==> src/rtl/stroke_pkg.sv <==
// Shared definitions for the stroke command path: word widths, FIFO depth
// and the layout of one stroke command as seen by parser and executor.
package stroke_pkg;

   localparam int CMD_W   = 32;
   localparam int FIFO_AW = 4;

   typedef enum logic [7:0] {
      OP_NOP      = 8'h00,
      OP_MOVE     = 8'h01,
      OP_LINE     = 8'h02,
      OP_PEN_UP   = 8'h03,
      OP_PEN_DOWN = 8'h04
   } stroke_op_e;

   // opcode in the top byte, then 12-bit X and 12-bit Y coordinates
   typedef struct packed {
      stroke_op_e  opcode;
      logic [11:0] x;
      logic [11:0] y;
   } stroke_cmd_t;

   function automatic stroke_cmd_t unpack_cmd(input logic [CMD_W-1:0] word);
      return stroke_cmd_t'(word);
   endfunction

endpackage

==> src/rtl/stroke_fifo_ram.sv <==
// Simple dual-port RAM: one write port, one registered read port.
// A same-address write and read in one cycle returns the old word.
module stroke_fifo_ram #(
   parameter int DATA_W = 32,
   parameter int ADDR_W = 4
) (
   input  logic              clk,
   input  logic              rst_n,
   input  logic              we_i,
   input  logic [ADDR_W-1:0] waddr_i,
   input  logic [DATA_W-1:0] wdata_i,
   input  logic              re_i,
   input  logic [ADDR_W-1:0] raddr_i,
   output logic [DATA_W-1:0] rdata_o
);

   localparam int DEPTH = 1 << ADDR_W;

   logic [DATA_W-1:0] mem_q [DEPTH];
   logic [DATA_W-1:0] rdata_q;

   // storage array, deliberately without reset
   always_ff @(posedge clk) begin
      if (we_i) mem_q[waddr_i] <= wdata_i;
   end

   // registered read port; holds its value when no read is issued
   always_ff @(posedge clk or negedge rst_n) begin
      if (!rst_n)    rdata_q <= '0;
      else if (re_i) rdata_q <= mem_q[raddr_i];
   end

   assign rdata_o = rdata_q;

endmodule

==> src/rtl/stroke_cmd_fifo.sv <==
// Command FIFO between the host command parser and the stroke executor.
// All flags are registered and derived from the next-state count, so they
// change together with count and have no combinational path from wr_en/rd_en.
module stroke_cmd_fifo
   import stroke_pkg::*;
#(
   parameter int DATA_W    = CMD_W,
   parameter int ADDR_W    = FIFO_AW,
   parameter int AFULL_LVL = 14
) (
   input  logic              clk,
   input  logic              rst_n,
   input  logic              wr_en,
   input  logic [DATA_W-1:0] wr_data,
   input  logic              rd_en,
   output logic [DATA_W-1:0] rd_data,
   output logic              rd_valid,
   output logic              full,
   output logic              empty,
   output logic              almost_full,
   output logic [ADDR_W:0]   count,
   output logic              overflow,
   input  logic              clr_ovf,
   output logic              alarm
);

   localparam logic [ADDR_W:0] FULL_CNT  = (ADDR_W+1)'(1 << ADDR_W);
   localparam logic [ADDR_W:0] AFULL_CNT = (ADDR_W+1)'(AFULL_LVL);

   logic [ADDR_W-1:0] wr_ptr_q, wr_ptr_d;
   logic [ADDR_W-1:0] rd_ptr_q, rd_ptr_d;
   logic [ADDR_W:0]   count_q, count_d;
   logic              full_q, full_d;
   logic              empty_q, empty_d;
   logic              afull_q, afull_d;
   logic              ovf_q, ovf_d;
   logic              alarm_q, alarm_d;
   logic              rd_valid_q;
   logic              rd_acc, wr_acc;

   // accept decisions; a read frees the slot a same-cycle write fills when full
   always_comb begin
      rd_acc = rd_en & ~empty_q;
      wr_acc = wr_en & (~full_q | rd_acc);
   end

   // next-state pointers, occupancy, flags and sticky overflow
   always_comb begin
      wr_ptr_d = wr_ptr_q;
      rd_ptr_d = rd_ptr_q;
      if (wr_acc) wr_ptr_d = wr_ptr_q + ADDR_W'(1);
      if (rd_acc) rd_ptr_d = rd_ptr_q + ADDR_W'(1);

      count_d = count_q + {{ADDR_W{1'b0}}, wr_acc} - {{ADDR_W{1'b0}}, rd_acc};
      full_d  = (count_d == FULL_CNT);
      empty_d = (count_d == '0);
      afull_d = (count_d >= AFULL_CNT);

      ovf_d = ovf_q;
      if (wr_en && !wr_acc) ovf_d = 1'b1;
      else if (clr_ovf)     ovf_d = 1'b0;

      alarm_d = full_d | ovf_d;
   end

   // state registers
   always_ff @(posedge clk or negedge rst_n) begin
      if (!rst_n) begin
         wr_ptr_q   <= '0;
         rd_ptr_q   <= '0;
         count_q    <= '0;
         full_q     <= 1'b0;
         empty_q    <= 1'b1;
         afull_q    <= 1'b0;
         ovf_q      <= 1'b0;
         alarm_q    <= 1'b0;
         rd_valid_q <= 1'b0;
      end else begin
         wr_ptr_q   <= wr_ptr_d;
         rd_ptr_q   <= rd_ptr_d;
         count_q    <= count_d;
         full_q     <= full_d;
         empty_q    <= empty_d;
         afull_q    <= afull_d;
         ovf_q      <= ovf_d;
         alarm_q    <= alarm_d;
         rd_valid_q <= rd_acc;
      end
   end

   stroke_fifo_ram #(
      .DATA_W (DATA_W),
      .ADDR_W (ADDR_W)
   ) u_ram (
      .clk     (clk),
      .rst_n   (rst_n),
      .we_i    (wr_acc),
      .waddr_i (wr_ptr_q),
      .wdata_i (wr_data),
      .re_i    (rd_acc),
      .raddr_i (rd_ptr_q),
      .rdata_o (rd_data)
   );

   assign rd_valid    = rd_valid_q;
   assign full        = full_q;
   assign empty       = empty_q;
   assign almost_full = afull_q;
   assign count       = count_q;
   assign overflow    = ovf_q;
   assign alarm       = alarm_q;

endmodule

==> config.mk <==
export PLATFORM = ihp-sg13g2
export DESIGN_NAME = stroke_cmd_fifo
export DESIGN_NICKNAME = d
export VERILOG_FILES = /design/src/rtl/stroke_pkg.sv /design/src/rtl/stroke_fifo_ram.sv /design/src/rtl/stroke_cmd_fifo.sv
export SDC_FILE = /design/constraint.sdc
export NUM_CORES = 1
export LEC_CHECK = 0
export BUFFER_PORTS_ARGS = -buffer_cell sg13g2_buf_4
export CAP_MARGIN = 5
export CELL_PAD_IN_SITES_DETAIL_PLACEMENT = 1
export CELL_PAD_IN_SITES_GLOBAL_PLACEMENT = 1
export CORE_ASPECT_RATIO = 1.1
export CORE_MARGIN = 22
export CORE_UTILIZATION = 35
export CTS_CLUSTER_SIZE = 5
export DETAILED_ROUTE_END_ITERATION = 10
export PLACE_DENSITY_LB_ADDON = 0.1
export SLEW_MARGIN = 10
export SYNTH_ARGS = -nofsm -noshare
export SYNTH_HDL_FRONTEND = slang
export SYNTH_SLANG_ARGS = --single-unit
==> constraint.sdc <==
create_clock -name clk -period 1.6 [get_ports clk]
set_input_delay 0 -clock clk [delete_from_list [all_inputs] [get_ports clk]]
set_output_delay 0 -clock clk [all_outputs]
set_load 0.02 [all_outputs]
Word-level counts from Yosys, hierarchy flattened --
Memory sizes are Yosys's and may differ from the RTL's. A register that Yosys moved wholly into a read port is not among the register bits. Cells that the tools add are included.
Storage, ports and cells: flip-flop bits (word level) 19, memory bits (writable) 512, input port bits 37, output and inout bits 43, logic and storage cells 30, memories kept 1
Operators by class: add/sub/neg operators 4, order comparisons 1, eq/ne operators 1, multiplexer cells 4, bitwise operators 6, reduce and logical (&&, ||, !) cells 4
Memories:
- u_ram.mem_q | depth 16, width 32, read ports 1, clocked after Yosys merged registers in 1, write ports 1, RTL line stroke_fifo_ram.sv:19 | logic [DATA_W-1:0] mem_q [DEPTH];
Operator list (count):
- $add A4 B1 Y4 const B | 2
- $add A5 B1 Y5 | 1
- $eq A5 B5 Y1 const B | 1
- $ge A5 B4 Y1 const B | 1
- $logic_not A5 Y1 | 1
- $sub A5 B1 Y5 | 1
- $mux W1 | 4
- $and A1 B1 Y1 | 2
- $logic_not A1 Y1 | 2
- $not A1 Y1 | 2
- $or A1 B1 Y1 | 2
- $logic_and A1 B1 Y1 | 1

Depth between registers and ports, before layout --
depth in word-level cells 8, depth in mapped cells 10, gate-level depth less buffers 6

Hierarchy --
Synthesis repeated with hierarchy kept, for this count alone.
Unflattened totals: cell total of the unflattened synthesis 1822, area total of the unflattened synthesis 49278.3 um2
Modules (own cells, without submodules):
- stroke_fifo_ram | instances 1, cells an instance 1737, area an instance 47649.1 um2, sequential area each 26649.9 um2
- stroke_cmd_fifo | instances 1, cells an instance 85, area an instance 1629.3 um2, sequential area each 930.8 um2

Worst setup path before layout --
No wires, ideal clock.
path type register to register, from register empty_q, in the netlist empty, to memory u_ram.mem_q[15][10], library setup time 118 ps, arrival 1110 ps, data required time 1482 ps, slack 372 ps, stages on the path, launching flop included 11, path buffers 5, period minus slack after synthesis 1228 ps, cells stage by stage dfrbpq_1 > nand2_2 > buf_4 > a21oi_2 > buf_8 > and3_2 > buf_8 > nand3_1 > buf_4 > buf_8 > mux2_1
Between the ends: cells in the longest elaborated chain, start to end 6
Ends and longest elaborated chain:
- start: declaration | RTL line stroke_cmd_fifo.sv:34 | logic empty_q, empty_d;
- start signal: assignment | RTL line stroke_cmd_fifo.sv:83 | empty_q <= empty_d;
- $not A1 Y1 | RTL line stroke_cmd_fifo.sv:43 | rd_acc = rd_en & ~empty_q;
- $and A1 B1 Y1 | RTL line stroke_cmd_fifo.sv:43
- $or A1 B1 Y1 | RTL line stroke_cmd_fifo.sv:44 | wr_acc = wr_en & (~full_q | rd_acc);
- $and A1 B1 Y1 | RTL line stroke_cmd_fifo.sv:44
- $mux W1 | RTL line stroke_fifo_ram.sv:24 | if (we_i) mem_q[waddr_i] <= wdata_i;
- $mux W1 (not written as such) | RTL line stroke_fifo_ram.sv:24
- end: declaration | RTL line stroke_fifo_ram.sv:19
Every way passes these cells.

Worst setup path after layout --
from register empty_q, in the netlist empty, to memory u_ram.mem_q[5][23]
Same word-level chain as after synthesis.

==> run metrics <==
hpwl dp=71500 um; Antenna Nets Post-Route=0; slowest CP cell=dfrbpq_1; crit share post-route=94.9%; CP arrival=1.79 ns; Layout area overhead=29.9%; post-synth cell types=32; Total GRT Usage=7.53%; Worst Setup EP=u_ram.mem_q[5][23]; Worst path max stage delay=0.21 ns; Final Hold Fails=0; Clock Sinks=563; WL final=98400 um; min-delay src=wr_data[17]; drt pass-1 iters=4; max-fanout violation count=1; outcome=finished, violations left; Cell Rows=102; top post-synthesis cells by area=dfrbpq_1 58%, mux2_1 25%, mux4_1 5.5%, nor2_1 1.8%, buf_1 1.4%; grt ovf=0; Setup WS pre-CTS=0.0365 ns; Layout Skew=0.00824 ns; cts bufs inserted=162; post-detailed-route via-to-cell ratio=5.75; worst hold-check path type=in2reg; gpl congestion=0.487; TNS Setup=0 ns; Synth top area share=57.6%; Longest Clk Path Bufs=4; cell area after synthesis=47900 um2; max cap viols=0; reg2reg setup slack=0.08 ns; Finished Core Util=45.8%; critical register-to-register path startpoint=empty; syn_area_per_cell=25.6 um2; CTS root buffer=buf_16; Worst R2R End=u_ram.mem_q[5][23]; worst setup margin=0.0812 ns; Worst-Skew Late Latency=0.40 ns; Startpoint Class=flop; Buffers on Ports=79; worst vdd ir=17.0 mV; FMAX=658 MHz; Power Density=1110 nW/um2; Pins Over Slew Limit=0; Slew @ Worst Pin=0.377 ns; Antenna Diode Count=0; final setup fails=0; Die Footprint=171000 um2; initial antenna violation count=0; top-level port count=80; Syn Inst Count=1869; largest area contributor in the netlist=dfrbpq_1; Initial Utilization=35.3%; leakage power=4.95 uW; CTS tree=done; most frequent cells in the layout=673 x mux2_1, 563 x dfrbpq_1, 512 x tiehi; CP max FO=5; Core Region=136000 um2; vias=15900; Clk pin slew, worst setup/hold paths=0.02 ns; first-pass GRT wire length=148000 um; CP Class=reg2reg; reg2reg path depth=8; tap cells=0; Ys Warns=1; ys flop type=dfrbpq_1; CTS HTree Levels=5; RSZ-0062 raised after global routing=false; commonest non-fill, non-tap cell in the layout=mux2_1; pin count of the biggest net entering global routing=17; drt wl/cell=35.7 um; number of global-route vias before repair=18500; Seq/Total Area, Yosys=57.6%; fin nets=2783; CP required=1.87 ns; fraction of layout cells with a size suffix above 1=14.4%; # fillers=8190; crit end category=flop; max_slew headroom=85.0%; Iteration-0 DRC Markers=462; CP startpoint=empty; worst path cell trace=nand2_2 -> a21oi_2 -> buf_1 -> and2_1 -> and3_1 -> buf_2 -> buf_4 -> mux2_1; Yosys reg bits=563; violated checks=fanout limit; DRC=0; Period minus WS final=1.52 ns; Die Y=432 um; die width=397 um
## flip-flops by register name, summed over array words and instances, names as in the netlist
signal and flops:
alarm 1, almost_full 1, count 5, empty 1
full 1, overflow 1, rd_ptr_q 4, rd_valid 1
u_ram.mem_q 512, u_ram.rdata_o 32, wr_ptr_q 4
## stage by stage
step                      std cells  power [uW]  area, um2  hold slack [ns]
after global routing           2760       72300      62200            0.105
after CTS                      2758       69900      62200           0.0982
after global placement         2543       47400      53600            0.178
final                          2760       69300      62200            0.188
after floorplan                2380       42400      51600           0.0963
after detailed placement       2543       47700      53600            0.178
## cells in the mapped netlist, drive strengths merged, types with 3 or more instances
| cell type | number |
|---|---|
| nand2b | 36 |
| buf | 207 |
| nand3 | 9 |
| mux4 | 69 |
| nand2 | 17 |
| xor2 | 5 |
| nor4 | 28 |
| dfrbpq | 563 |
| a21o | 3 |
| nor2 | 117 |
| a22oi | 32 |
| mux2 | 673 |
| inv | 41 |
| and2 | 4 |
| nor3 | 3 |
| o21ai | 10 |
| xnor2 | 6 |
| nor2b | 3 |
| a21oi | 34 |
## what timing repair did
action                     in CTS  in global routing
gates resized for setup         0                  7
hold endpoints to repair      374                  0
hold buffers                   37                  0
setup buffers                   0                  2
setup endpoints to repair       0                 68
## routing by layer
layer   GRT usage (%)  wire (um)  vias up
Metal1              -          -     8435
Metal2           17.5      51300     7342
Metal3           12.9      46200       81
Metal4         0.0946        849        6
Metal5              0         12        -
## critical path, delay by kind of cell (launching register included)
kind / cells / cell delay, ns
flops: 1 / 0.21
compound gates: 1 / 0.19
buf+inv: 3 / 0.48
simple gates: 3 / 0.34
mux: 1 / 0.17
## worst min-delay path by stage
stage / depth (start not counted) / slack [ns] / to
3_3_place_gp: 2 / 0.18 / overflow
2_1_floorplan: 0 / 0.1 / alarm
5_1_grt: 3 / 0.10 / u_ram.mem_q[7][20]
4_1_cts: 3 / 0.1 / u_ram.mem_q[6][11]
3_5_place_dp: 2 / 0.18 / overflow
6_report: 3 / 0.19 / u_ram.mem_q[7][17]
## cell type report
cell class                 count  area (um2)  share of cell area, %
clock buffer                 177        8030                   12.9
clock inverter                 1        7.26                 0.0117
inverter                      41         223                  0.359
multi-input combinational   1057       17700                   28.4
sequential                   563       27600                   44.3
tie                          512        3720                   5.97
timing repair buffer         409        5010                   8.05
## cells by family (layout without fill, tap and decap cells)
logic type	after synthesis	count (layout)	synth area share, %
other	1	512	0.0151
DFF	563	563	57.6
AOI/OAI and AO/OA	79	79	1.66
xor gates and xnor gates	11	11	0.333
buffers and inverters	248	628	5.54
and+or+nand+nor	225	225	3.90
muxes	742	742	31.0
## power by group
| part | total [uW] | switching, uW | internal (uW) |
|---|---|---|---|
| Sequential | 30800 | 2440 | 28400 |
| Combinational | 16600 | 6530 | 10100 |
| Clock | 21900 | 5840 | 16000 |
| Total | 69300 | 14800 | 54500 |
Power figures use the tool's default switching activity.
